**config.mk**
```make
export PLATFORM = asap7
export DESIGN_NAME = dsp_add8_cin_stim
export DESIGN_NICKNAME = d
export VERILOG_FILES = /design/src/rtl/dsp_add8_cin_tb_pkg.sv /design/src/rtl/dsp_add8_cin_stim_lfsr32_gen.sv /design/src/rtl/dsp_add8_cin_stim.sv
export SDC_FILE = /design/constraint.sdc
export NUM_CORES = 1
export LEC_CHECK = 0
export ABC_AREA = 1
export BUFFER_PORTS_ARGS = -buffer_cell BUFx2_ASAP7_75t_R
export CELL_PAD_IN_SITES_DETAIL_PLACEMENT = 1
export CELL_PAD_IN_SITES_GLOBAL_PLACEMENT = 1
export CORE_ASPECT_RATIO = 0.75
export CORE_MARGIN = 2
export CORE_UTILIZATION = 40
export CORNER = BC
export CTS_CLUSTER_SIZE = 30
export DETAILED_ROUTE_END_ITERATION = 7
export PLACE_DENSITY_LB_ADDON = 0.1
export REMOVE_ABC_BUFFERS = 1
export SYNTH_ARGS = -nofsm -noshare
export SYNTH_HDL_FRONTEND = slang
export SYNTH_SLANG_ARGS = --single-unit
export TNS_END_PERCENT = 5
```
**constraint.sdc**
```tcl
# times in ps, capacitances in fF
create_clock -name clk -period 780 [get_ports clk]
set_clock_uncertainty 10 [all_clocks]
set_input_delay 156 -clock clk [delete_from_list [all_inputs] [get_ports clk]]
set_output_delay 156 -clock clk [all_outputs]
set_load 1 [all_outputs]
```
**src/rtl/dsp_add8_cin_tb_pkg.sv**
```systemverilog
// rtl/dsp_add8_cin_tb_pkg.sv - shared types, directed vectors and golden-sum helpers for the adder stimulus generator
package dsp_add8_cin_tb_pkg;

    localparam int          OP_W      = 18;
    localparam int          RES_W     = 48;
    localparam logic [31:0] LFSR_TAPS = 32'h8020_0003;

    localparam logic signed [OP_W-1:0] OP_MAX = 18'h1FFFF;
    localparam logic signed [OP_W-1:0] OP_MIN = 18'h20000;

    typedef enum logic [2:0] {
        IDLE,
        SB_CLR,
        DIRECTED,
        RANDOM,
        DRAIN,
        DONE
    } state_t;

    typedef struct packed {
        logic signed [OP_W-1:0] op0_l;
        logic signed [OP_W-1:0] op1_l;
        logic signed [OP_W-1:0] op2_h;
        logic signed [OP_W-1:0] op3_h;
        logic signed [OP_W-1:0] op4_l;
        logic signed [OP_W-1:0] op5_l;
        logic signed [OP_W-1:0] op6_h;
        logic signed [OP_W-1:0] op7_h;
        logic                   op2_cin;
        logic                   op3_cin;
        logic                   op6_cin;
        logic                   op7_cin;
    } vec_t;

    localparam vec_t DIR_VECS [4] = '{
        '0,
        '{OP_MAX, OP_MAX, OP_MAX, OP_MAX, OP_MAX, OP_MAX, OP_MAX, OP_MAX, 1'b1, 1'b1, 1'b1, 1'b1},
        '{OP_MIN, OP_MIN, OP_MIN, OP_MIN, OP_MIN, OP_MIN, OP_MIN, OP_MIN, 1'b0, 1'b0, 1'b0, 1'b0},
        '{OP_MAX, OP_MIN, OP_MAX, OP_MIN, OP_MAX, OP_MIN, OP_MAX, OP_MIN, 1'b1, 1'b0, 1'b1, 1'b0}
    };

    function automatic logic [RES_W-1:0] sext(input logic [OP_W-1:0] x);
        return {{(RES_W-OP_W){x[OP_W-1]}}, x};
    endfunction

    function automatic logic [RES_W-1:0] zext1(input logic b);
        return {{(RES_W-1){1'b0}}, b};
    endfunction

    function automatic logic signed [RES_W-1:0] golden_sum(input vec_t v);
        logic [RES_W-1:0] s;
        s = sext(v.op0_l) + sext(v.op1_l) + sext(v.op2_h) + sext(v.op3_h)
          + sext(v.op4_l) + sext(v.op5_l) + sext(v.op6_h) + sext(v.op7_h);
        s = s + zext1(v.op2_cin) + zext1(v.op3_cin) + zext1(v.op6_cin) + zext1(v.op7_cin);
        return s;
    endfunction

    // Right-shifting Galois form of x^32+x^22+x^2+x+1
    function automatic logic [31:0] lfsr_step(input logic [31:0] s);
        return s[0] ? ((s >> 1) ^ LFSR_TAPS) : (s >> 1);
    endfunction

    // Operand pairs come from four successive steps looked ahead of the current state
    function automatic vec_t gen_vector(input logic [31:0] lfsr);
        logic [31:0] s1, s2, s3, s4;
        vec_t        v;
        s1 = lfsr_step(lfsr);
        s2 = lfsr_step(s1);
        s3 = lfsr_step(s2);
        s4 = lfsr_step(s3);
        v.op0_l   = s1[17:0];
        v.op1_l   = s1[31:14];
        v.op2_h   = s2[17:0];
        v.op3_h   = s2[31:14];
        v.op4_l   = s3[17:0];
        v.op5_l   = s3[31:14];
        v.op6_h   = s4[17:0];
        v.op7_h   = s4[31:14];
        v.op2_cin = s4[0];
        v.op3_cin = s4[1];
        v.op6_cin = s4[2];
        v.op7_cin = s4[3];
        return v;
    endfunction

endpackage

```
**src/rtl/dsp_add8_cin_stim_lfsr32_gen.sv**
```systemverilog
// rtl/dsp_add8_cin_stim_lfsr32_gen.sv - 32-bit Galois LFSR advancing two steps per enabled cycle
module lfsr32_gen
    import dsp_add8_cin_tb_pkg::*;
#(
    parameter logic [31:0] SEED = 32'hACE1_2468
) (
    input  logic        clk,
    input  logic        aresetn,
    input  logic        i_advance,
    output logic [31:0] o_state
);

    logic [31:0] r_state;

    always_ff @(posedge clk) begin
        if (!aresetn) begin
            r_state <= SEED;
        end else if (i_advance) begin
            r_state <= lfsr_step(lfsr_step(r_state));
        end
    end

    assign o_state = r_state;

endmodule

```
**src/rtl/dsp_add8_cin_stim.sv**
```systemverilog
// rtl/dsp_add8_cin_stim.sv - stimulus sequencer and delayed golden reference for the 8-input adder
module dsp_add8_cin_stim
    import dsp_add8_cin_tb_pkg::*;
#(
    parameter int          DUV_LATENCY = 4,
    parameter int          NUM_RANDOM  = 1024,
    parameter logic [31:0] LFSR_SEED   = 32'hACE1_2468
) (
    input  logic                    clk,
    input  logic                    aresetn,
    input  logic                    start,
    output logic signed [OP_W-1:0]  op0_l,
    output logic signed [OP_W-1:0]  op1_l,
    output logic signed [OP_W-1:0]  op2_h,
    output logic signed [OP_W-1:0]  op3_h,
    output logic signed [OP_W-1:0]  op4_l,
    output logic signed [OP_W-1:0]  op5_l,
    output logic signed [OP_W-1:0]  op6_h,
    output logic signed [OP_W-1:0]  op7_h,
    output logic                    op2_cin,
    output logic                    op3_cin,
    output logic                    op6_cin,
    output logic                    op7_cin,
    output logic                    op_valid,
    output logic signed [OP_W-1:0]  op0_l_ref,
    output logic signed [OP_W-1:0]  op1_l_ref,
    output logic signed [OP_W-1:0]  op2_h_ref,
    output logic signed [OP_W-1:0]  op3_h_ref,
    output logic signed [OP_W-1:0]  op4_l_ref,
    output logic signed [OP_W-1:0]  op5_l_ref,
    output logic signed [OP_W-1:0]  op6_h_ref,
    output logic signed [OP_W-1:0]  op7_h_ref,
    output logic                    op2_cin_ref,
    output logic                    op3_cin_ref,
    output logic                    op6_cin_ref,
    output logic                    op7_cin_ref,
    output logic signed [RES_W-1:0] result_ref,
    output logic                    scoreboard_en,
    output logic                    scoreboard_reset,
    output logic                    done
);

    if (DUV_LATENCY < 1 || DUV_LATENCY > 16 || NUM_RANDOM < 1 || NUM_RANDOM > 65535
        || LFSR_SEED == 32'd0) begin : g_param_check
        $error("dsp_add8_cin_stim: illegal parameter set");
    end

    state_t                  r_state;
    state_t                  w_next;
    logic [15:0]             r_cnt;
    logic                    w_cnt_run;
    logic [31:0]             w_lfsr;
    vec_t                    w_vec;
    logic signed [RES_W-1:0] w_sum;

    vec_t                    r_dl_vec   [DUV_LATENCY];
    logic signed [RES_W-1:0] r_dl_sum   [DUV_LATENCY];
    logic                    r_dl_valid [DUV_LATENCY];

    lfsr32_gen #(.SEED(LFSR_SEED)) u_lfsr (
        .clk       (clk),
        .aresetn   (aresetn),
        .i_advance (r_state == RANDOM),
        .o_state   (w_lfsr)
    );

    always_ff @(posedge clk) begin
        if (!aresetn) begin
            r_state <= IDLE;
            r_cnt   <= '0;
        end else begin
            r_state <= w_next;
            r_cnt   <= w_cnt_run ? r_cnt + 16'd1 : '0;
        end
    end

    always_comb begin
        w_next = r_state;
        case (r_state)
            IDLE, DONE: if (start) w_next = SB_CLR;
            SB_CLR:     w_next = DIRECTED;
            DIRECTED:   if (r_cnt == 16'd3) w_next = RANDOM;
            RANDOM:     if (r_cnt == 16'(NUM_RANDOM - 1)) w_next = DRAIN;
            DRAIN:      if (r_cnt == 16'(DUV_LATENCY - 1)) w_next = DONE;
            default:    w_next = IDLE;
        endcase
    end

    always_comb begin
        w_cnt_run        = (w_next == r_state) && (r_state != IDLE) && (r_state != DONE);
        op_valid         = (r_state == DIRECTED) || (r_state == RANDOM);
        scoreboard_reset = (r_state == SB_CLR);
        done             = (r_state == DONE);
        w_vec            = '0;
        if (r_state == DIRECTED) begin
            w_vec = DIR_VECS[r_cnt[1:0]];
        end else if (r_state == RANDOM) begin
            w_vec = gen_vector(w_lfsr);
        end
    end

    // Idle cycles present an all-zero vector, so zeros shift down the line with no extra muxing
    assign w_sum = golden_sum(w_vec);

    always_ff @(posedge clk) begin
        if (!aresetn) begin
            for (int i = 0; i < DUV_LATENCY; i++) begin
                r_dl_vec[i]   <= '0;
                r_dl_sum[i]   <= '0;
                r_dl_valid[i] <= 1'b0;
            end
        end else begin
            r_dl_vec[0]   <= w_vec;
            r_dl_sum[0]   <= w_sum;
            r_dl_valid[0] <= op_valid;
            for (int i = 1; i < DUV_LATENCY; i++) begin
                r_dl_vec[i]   <= r_dl_vec[i-1];
                r_dl_sum[i]   <= r_dl_sum[i-1];
                r_dl_valid[i] <= r_dl_valid[i-1];
            end
        end
    end

    assign op0_l   = w_vec.op0_l;
    assign op1_l   = w_vec.op1_l;
    assign op2_h   = w_vec.op2_h;
    assign op3_h   = w_vec.op3_h;
    assign op4_l   = w_vec.op4_l;
    assign op5_l   = w_vec.op5_l;
    assign op6_h   = w_vec.op6_h;
    assign op7_h   = w_vec.op7_h;
    assign op2_cin = w_vec.op2_cin;
    assign op3_cin = w_vec.op3_cin;
    assign op6_cin = w_vec.op6_cin;
    assign op7_cin = w_vec.op7_cin;

    assign op0_l_ref     = r_dl_vec[DUV_LATENCY-1].op0_l;
    assign op1_l_ref     = r_dl_vec[DUV_LATENCY-1].op1_l;
    assign op2_h_ref     = r_dl_vec[DUV_LATENCY-1].op2_h;
    assign op3_h_ref     = r_dl_vec[DUV_LATENCY-1].op3_h;
    assign op4_l_ref     = r_dl_vec[DUV_LATENCY-1].op4_l;
    assign op5_l_ref     = r_dl_vec[DUV_LATENCY-1].op5_l;
    assign op6_h_ref     = r_dl_vec[DUV_LATENCY-1].op6_h;
    assign op7_h_ref     = r_dl_vec[DUV_LATENCY-1].op7_h;
    assign op2_cin_ref   = r_dl_vec[DUV_LATENCY-1].op2_cin;
    assign op3_cin_ref   = r_dl_vec[DUV_LATENCY-1].op3_cin;
    assign op6_cin_ref   = r_dl_vec[DUV_LATENCY-1].op6_cin;
    assign op7_cin_ref   = r_dl_vec[DUV_LATENCY-1].op7_cin;
    assign result_ref    = r_dl_sum[DUV_LATENCY-1];
    assign scoreboard_en = r_dl_valid[DUV_LATENCY-1];

endmodule

```
==> results.sh, run 1 <==
export IMPL_synthTopCellsByArea="DFFHQNx1 45%, NOR2x1 12%, BUFx2 9.5%"
export IMPL_synthArstFlopShare=0
export IMPL_ir_drop_v=0.00227
export IMPL_root_buffer="BUFx8"
export IMPL_cts_resized=0
export IMPL_period_share=0.918
export IMPL_io_pins=351
export IMPL_drt_initial_drc_count=350
export IMPL_synth_flop_cell="DFFHQNx1"
export IMPL_synth_comb_area_leader="simple AND/OR/NAND/NOR gates"
export IMPL_first_pass_iters=3
export IMPL_syn_area_per_cell_um2=0.130
export IMPL_tightest_slew_ps=180
export IMPL_grt_pass1_vias=13026
export IMPL_critPathMaxStageDelay_ps=68
export IMPL_synth_xor_area_frac=0.0371
export IMPL_power_per_cell_area_mw_per_mm2=6580
export IMPL_initial_utilization=0.406
export IMPL_yosysUniqueCellTypes=38
export IMPL_slew_viol_final=0
export IMPL_diodes=0
export IMPL_place_gp_congestion=0.561
export IMPL_hold_violations=0
export IMPL_p_leak_nw=170
export IMPL_cp_data_arrival_time_ps=762
export IMPL_grt_max_degree=68
export IMPL_dieArea_um2=821
export IMPL_nets=2032
export IMPL_fin_crit_ps=716
export IMPL_clockBufferDepth=3
export IMPL_ys_seq_area_frac=0.451
export IMPL_worst_setup_path_type="reg -> reg"
export IMPL_netlist_area_leader_share=0.451
export IMPL_postCtsSetupRepairBufs=0
export IMPL_drive_gt1_frac=0.308
export IMPL_synth_commonest_cells="375 x DFFHQNx1, 337 x NOR2x1, 315 x BUFx2, 298 x INVx1, 99 x FAx1"
export IMPL_io_buffers=350
export IMPL_die_x_um=32.4
export IMPL_grt_usage=0.0727
export IMPL_yosysMostFrequentCell="DFFHQNx1"
export IMPL_max_clock_freq_mhz=1400
export IMPL_wl_m4_um=538
export IMPL_setup_viol=0
export IMPL_cts_made_buffers=20
export IMPL_core_area_um2=597
export IMPL_synth_compound_area_share=0.0783
export IMPL_final_antenna_net_count=0
export IMPL_rsz0062_at_grt="no"
export IMPL_critPathRequiredTime_ps=826
export IMPL_grt_pass1_wl_mm=7.61
export IMPL_total_power_mw=1.71
export IMPL_path_max_fanout=13
export IMPL_crit_path_top_delay_cell="DFFHQNx1"
export IMPL_status="complete, no violations"
export IMPL_overflow=0
export IMPL_yosys_area_share_simple=0.195
export IMPL_clk_latency_ps=72
export IMPL_placedCellCount=2104
export IMPL_totalWireLength_mm=5.05
export IMPL_path_buf_inv=8
export IMPL_path_clk_slew_ps=16
export IMPL_cpMostUsedCell="INVx1"
export IMPL_finalNonFillerCells=2138
export IMPL_holdBufCountCts=0
export IMPL_synth_seq_cells=375
export IMPL_wl_m3_mm=2.18
export IMPL_relSlewSlack=0.438
export IMPL_avgViaCountPerCell=6.26
export IMPL_syn_instance_count=1867
export IMPL_cap_violations=0
export IMPL_holdCritPathClass="reg -> reg"
export IMPL_synth_top_area_cell="DFFHQNx1"
export IMPL_syn_area_um2=242
export IMPL_cts_num_sinks=375
export IMPL_die_height_um=25.3
export IMPL_area_growth_pct=7.05
export IMPL_ys_warn_count=1
export IMPL_cts_tree="done"
export IMPL_dp_hpwl_mm=4.01
export IMPL_wire_per_inst_um=2.36
export IMPL_rows=78
export IMPL_yosys_area_share_adder=0.0850
export IMPL_remaining_drc_errors=0
export IMPL_m2Wirelength_mm=2.09
export IMPL_end_kind="register"
export IMPL_utilization=0.434
export IMPL_htreeDepth=1
export IMPL_crit_family="adder cells"
export IMPL_cp_start_kind="register"
export IMPL_vias=13375
layout make-up:
cell class	instances	area (µm²)
clock inverter	6	0.773
tap	196	5.72
sequential	375	109
clock buffer	28	7.49
timing repair buffer	362	26.7
inverter	305	13.5
multi-input combinational	866	95.8
fill	3677	338
through the flow:
step                      hold WS (ps)  area (µm²)  setup slack, ps  setup TNS, ps
after floorplan                   22.8         219             -489        -105907
after global placement            22.9         251             79.7              0
after detailed placement          23.1         251             62.7              0
after CTS                         10.6         259             66.0              0
after global routing              16.4         259             28.6              0
final                             13.3         259             63.6              0
cell families after synthesis:
logic type | Yosys count
AO/OA/AOI/OAI | 184
XOR/XNOR | 56
adder cells (fa/ha/maj) | 102
buffers and inverters | 626
flip-flops | 375
AND/OR/NAND/NOR | 524
state kept, by name (all words and copies together), names as in the netlist:
| signal | count |
|---|---|
| r_cnt | 16 |
| r_dl_valid | 4 |
| r_state | 3 |
| r_dl_vec | 236 |
| u_lfsr.o_state | 32 |
| r_dl_sum | 84 |
power breakdown:
part           internal (mW)  switching [mW]  total [mW]  leakage, nW
registers              0.790          0.0202       0.810         61.3
clock network          0.276           0.255       0.530         7.89
logic                  0.148           0.217       0.366          101
total                   1.21           0.492        1.71          170
final timing paths:
kind                            cells past startpoint  slack, ps                           to                        start
worst min register to register                      1         13  r_dl_vec[0][268]$_SDFF_PN0_  r_dl_vec[0][120]$_SDFF_PN0_
worst max register to register                     26         64   r_dl_sum[0][19]$_SDFF_PN0_        r_state[1]$_SDFF_PN0_
worst max-delay path                               26         64   r_dl_sum[0][19]$_SDFF_PN0_        r_state[1]$_SDFF_PN0_
worst min-delay path                                1         13  r_dl_vec[0][268]$_SDFF_PN0_  r_dl_vec[0][120]$_SDFF_PN0_
layer usage:
metal / GRT usage / share of wire / up-vias
M7: 0 / 0 / -
M6: 0 / 0 / 0
M5: 0.0174 / 0.048 / 2
M4: 0.0322 / 0.11 / 217
M3: 0.137 / 0.43 / 711
M2: 0.170 / 0.41 / 7266
M1: - / - / 5179
layout by cell type (no fill, tap or decap), types with 31 or more instances in the layout:
cell type and count:
OA21x2 31, DFFHQNx1 375, FAx1 99, AOI21x1 39, NOR2x1 337, XOR2x2 49
INVx1 297, NAND2x1 36, AND2x2 89, AO21x1 80, BUFx2 354
(Power assumes the default switching activity.)
==> inputs of run 2 (changes only) <==
CORE_UTILIZATION = 44   (was 40)
==> run 2 against run 1 <==
Sequential power barely moved. Global-route usage rose by 0.42 points. Critical path depth down 1. Worst hold slack got worse by 0.065 ps. Clock power up 0.8%. Count of clock-buffer cells in the layout increased by 1. Non-clock buffer count fell by 1. Cell count fell by 0.56%. Total power grew 0.18%. Routed wire length is 2.4% lower. Register-to-register slack about the same. Maximum frequency down 0.16%. Critical path type unchanged.
==> results.sh, run 2 (synthesis gave the netlist of run 1 again) <==
export IMPL_status="complete, no violations"
export IMPL_root_buffer="BUFx8"
export IMPL_tightest_slew_ps=208
export IMPL_avgViaCountPerCell=6.30
export IMPL_fin_area_um2=259
export IMPL_grt_max_degree=77
export IMPL_cp_start_kind="register"
export IMPL_cts_tree="done"
export IMPL_totalWireLength_mm=4.93
export IMPL_postCtsSetupRepairBufs=0
export IMPL_grt_usage=0.0769
export IMPL_dp_hpwl_mm=3.91
export IMPL_fillers=3471
export IMPL_final_cell_mix="375 x DFFHQNx1, 352 x BUFx2, 337 x NOR2x1"
export IMPL_period_share=0.920
export IMPL_diodes=0
export IMPL_path_max_fanout=19
export IMPL_m2Wirelength_mm=2.06
export IMPL_overflow=0
export IMPL_vias=13384
export IMPL_wl_m4_um=477
export IMPL_finalNonFillerCells=2126
export IMPL_drt_initial_drc_count=375
export IMPL_nets=2030
export IMPL_largest_register_ffs=236
export IMPL_slew_viol_final=0
export IMPL_cts_made_buffers=19
export IMPL_critPathRequiredTime_ps=827
export IMPL_wire_per_inst_um=2.32
export IMPL_p_leak_nw=170
export IMPL_io_buffers=350
export IMPL_hold_worst_slack_ps=13.3
export IMPL_place_gp_congestion=0.557
export IMPL_wl_m3_mm=2.13
export IMPL_cap_violations=0
export IMPL_fin_crit_ps=718
export IMPL_fin_ws_ps=62.5
export IMPL_cts_num_sinks=375
export IMPL_holdCritPathClass="reg -> reg"
export IMPL_grt_pass1_wl_mm=7.48
export IMPL_die_height_um=24.3
export IMPL_drive_gt1_frac=0.307
export IMPL_cp_data_arrival_time_ps=764
export IMPL_first_pass_iters=4
export IMPL_worst_setup_path_type="reg -> reg"
export IMPL_layout_cells_most_common="DFFHQNx1"
export IMPL_ir_drop_v=0.00302
export IMPL_holdBufCountCts=0
export IMPL_fin_setup_tns_ps=0
export IMPL_initial_utilization=0.449
export IMPL_core_area_um2=539
export IMPL_clockBufferDepth=3
export IMPL_regMostFlops="r_dl_vec"
export IMPL_seq_area_um2=109
export IMPL_clk_latency_ps=72
export IMPL_cts_resized=0
export IMPL_rsz0062_at_grt="no"
export IMPL_path_clk_slew_ps=19
export IMPL_dieArea_um2=756
export IMPL_max_clock_freq_mhz=1390
export IMPL_place_ws_ps=62.7
export IMPL_remaining_drc_errors=0
export IMPL_rows=74
export IMPL_placed_area_um2=251
export IMPL_power_per_cell_area_mw_per_mm2=6600
export IMPL_multi_input_area_um2=95.8
export IMPL_htreeDepth=1
export IMPL_setup_viol=0
export IMPL_grt_pass1_vias=12902
export IMPL_end_kind="register"
export IMPL_final_antenna_net_count=0
export IMPL_area_growth_pct=6.94
export IMPL_placedCellCount=2093
export IMPL_hold_violations=0
export IMPL_io_pins=351
export IMPL_relSlewSlack=0.351
export IMPL_die_x_um=31.1
[run 2: layout make-up]
type                            count  area share
Timing Repair Buffer              361       0.103
Inverter                          305      0.0521
Multi-Input combinational cell    866       0.370
Clock inverter                      4     0.00248
Clock buffer                       29      0.0298
Tap cell                          186      0.0209
Sequential cell                   375       0.422
[run 2: final timing paths]
path | from | end | slack [ps] | cells past startpoint
worst max-delay path | r_state[1]$_SDFF_PN0_ | r_dl_sum[0][13]$_SDFF_PN0_ | 62 | 25
worst min-delay path | r_dl_vec[0][120]$_SDFF_PN0_ | r_dl_vec[0][268]$_SDFF_PN0_ | 13 | 1
worst max register to register | r_state[1]$_SDFF_PN0_ | r_dl_sum[0][13]$_SDFF_PN0_ | 62 | 25
worst min register to register | r_dl_vec[0][120]$_SDFF_PN0_ | r_dl_vec[0][268]$_SDFF_PN0_ | 13 | 1
[run 2: per-stage QoR]
step	power, mW	utilization
5_1_grt	1.76	0.480
3_3_place_gp	1.20	0.465
2_1_floorplan	1.15	-
3_5_place_dp	1.21	0.465
4_1_cts	1.72	0.480
6_report	1.71	0.480
[run 2: power breakdown]
part	internal (mW)	switching [mW]	leakage, nW
clock network	0.283	0.251	8.02
logic	0.149	0.215	101
registers	0.790	0.0208	61.3
[run 2: worst max-delay path, cell delays in order (launching register included)]
cell	delay, ps
DFFHQNx1	69
NOR2x2	39
AND3x1	29
INVx1	41
NAND2x1	67
FAx1	46
INVx1	17
FAx1	31
INVx1	14
FAx1	29
INVx1	14
FAx1	52
INVx1	23
FAx1	30
MAJx2	30
INVx1	7
AOI21x1	7
INVx1	14
AOI21x1	12
NOR2x1	9
INVx1	10
AOI22x1	20
AND3x1	29
NOR2x1	14
XOR2x2	22
NOR2x1	7
[run 2: per-layer routing]
metal	vias to the layer above	track usage	share of wire
M4	227	0.0318	0.097
M2	7298	0.182	0.42
M5	0	0.0200	0.054
M3	685	0.144	0.43
M6	0	0	0
M1	5174	-	-
M7	-	0	0
==> inputs of run 3 (changes only) <==
CORE_UTILIZATION = 35   (was 44)
==> run 3 against run 2 <==
Critical path depth rose by 3. Die area rose by 22%. Via count rose by 0.43%. Clock power rose by 4.7%. Count of clock-buffer cells in the layout rose by 2. Largest cell class unchanged. Sequential share of layout area fell by 0.21 points. Sequential power barely moved.
==> results.sh, run 3 (synthesis gave the netlist of run 1 again) <==
export IMPL_fillers=3919
export IMPL_tightest_slew_ps=170
export IMPL_wl_m3_mm=2.23
export IMPL_grt_usage=0.0673
export IMPL_relSlewSlack=0.469
export IMPL_status="complete, no violations"
export IMPL_rows=83
export IMPL_place_gp_congestion=0.566
export IMPL_rsz0062_at_grt="no"
export IMPL_worst_setup_path_type="reg -> reg"
export IMPL_largest_register_ffs=236
export IMPL_cts_tree="done"
export IMPL_wire_per_inst_um=2.44
export IMPL_first_pass_iters=4
export IMPL_io_buffers=350
export IMPL_die_x_um=34.4
export IMPL_ir_drop_v=0.00253
export IMPL_setup_viol=0
export IMPL_holdBufCountCts=0
export IMPL_cap_violations=0
export IMPL_wl_m4_um=496
export IMPL_end_kind="register"
export IMPL_critPathRequiredTime_ps=826
export IMPL_clk_latency_ps=71
export IMPL_totalWireLength_mm=5.25
export IMPL_crit_path_top_delay_cell="DFFHQNx1"
export IMPL_max_clock_freq_mhz=1420
export IMPL_grt_pass1_vias=13165
export IMPL_cp_data_arrival_time_ps=753
export IMPL_regMostFlops="r_dl_vec"
export IMPL_dieArea_um2=921
export IMPL_diodes=0
export IMPL_htreeDepth=1
export IMPL_grt_pass1_wl_mm=7.82
export IMPL_final_antenna_net_count=0
export IMPL_initial_utilization=0.357
export IMPL_final_cell_mix="375 x DFFHQNx1, 352 x BUFx2, 337 x NOR2x1"
export IMPL_postCtsSetupRepairBufs=0
export IMPL_path_clk_slew_ps=15
export IMPL_vias=13442
export IMPL_hold_violations=0
export IMPL_slew_viol_final=0
export IMPL_area_growth_pct=7.46
export IMPL_cts_made_buffers=20
export IMPL_power_per_cell_area_mw_per_mm2=6670
export IMPL_grt_max_degree=68
export IMPL_drt_initial_drc_count=409
export IMPL_layout_cells_most_common="DFFHQNx1"
export IMPL_fin_crit_ps=706
export IMPL_cts_resized=0
export IMPL_dp_hpwl_mm=4.12
export IMPL_path_max_fanout=13
export IMPL_nets=2034
export IMPL_placed_area_um2=252
export IMPL_hold_worst_slack_ps=16.8
export IMPL_overflow=0
export IMPL_holdCritPathClass="reg -> reg"
export IMPL_p_leak_nw=171
export IMPL_path_buf_inv=10
export IMPL_period_share=0.906
export IMPL_root_buffer="BUFx8"
export IMPL_io_pins=351
export IMPL_m2Wirelength_mm=2.28
export IMPL_r2r_setup_slack_ps=74
export IMPL_core_area_um2=679
export IMPL_critPathMaxStageDelay_ps=69
export IMPL_cp_start_kind="register"
export IMPL_die_height_um=26.8
export IMPL_fin_area_um2=260
export IMPL_drive_gt1_frac=0.309
export IMPL_cts_num_sinks=375
export IMPL_remaining_drc_errors=0
export IMPL_clockBufferDepth=3
export IMPL_crit_family="adder cells"
export IMPL_cpMostUsedCell="INVx1"
export IMPL_avgViaCountPerCell=6.24
## run 3: stage by stage
step	std cells	total power, mW	worst slack (ps)	setup TNS (ps)	utilization
finish	2154	1.74	73.5	0	0.384
global route	2154	1.79	30.3	0	0.384
CTS	2154	1.76	72.1	0	0.384
detailed placement	2118	1.21	73.9	0	0.371
global placement	2118	1.21	85.5	0	0.371
floorplan	1546	1.15	-489	-105907	-
## run 3: power breakdown
group / leakage, nW / internal (mW) / switching (mW)
sequential: 61.3 / 0.790 / 0.0203
clock: 8.53 / 0.302 / 0.257
combinational: 101 / 0.149 / 0.218
total: 171 / 1.24 / 0.495
## run 3: worst paths after layout
| kind | startpoint | end | depth (start not counted) |
|---|---|---|---|
| worst max-delay path | r_state[1]$_SDFF_PN0_ | r_dl_sum[0][19]$_SDFF_PN0_ | 28 |
| worst min-delay path | r_dl_vec[0][443]$_SDFF_PN0_ | r_dl_vec[0][591]$_SDFF_PN0_ | 1 |
| worst max register to register | r_state[1]$_SDFF_PN0_ | r_dl_sum[0][19]$_SDFF_PN0_ | 28 |
| worst min register to register | r_dl_vec[0][443]$_SDFF_PN0_ | r_dl_vec[0][591]$_SDFF_PN0_ | 1 |
## run 3: area by class of cell
class / instances / area [µm²] / area share
clock buffer: 31 / 8.28 / 0.0318
inverter: 305 / 13.5 / 0.0519
timing repair buffer: 364 / 26.9 / 0.103
multi-input combinational: 866 / 95.8 / 0.368
tap: 208 / 6.07 / 0.0233
clock inverter: 5 / 0.452 / 0.00174
sequential: 375 / 109 / 0.420
## run 3: routing by layer
layer / vias up / track usage
M7: - / 0
M6: 0 / 0
M5: 2 / 0.0149
M4: 221 / 0.0311
M3: 654 / 0.125
M2: 7382 / 0.159
M1: 5183 / -
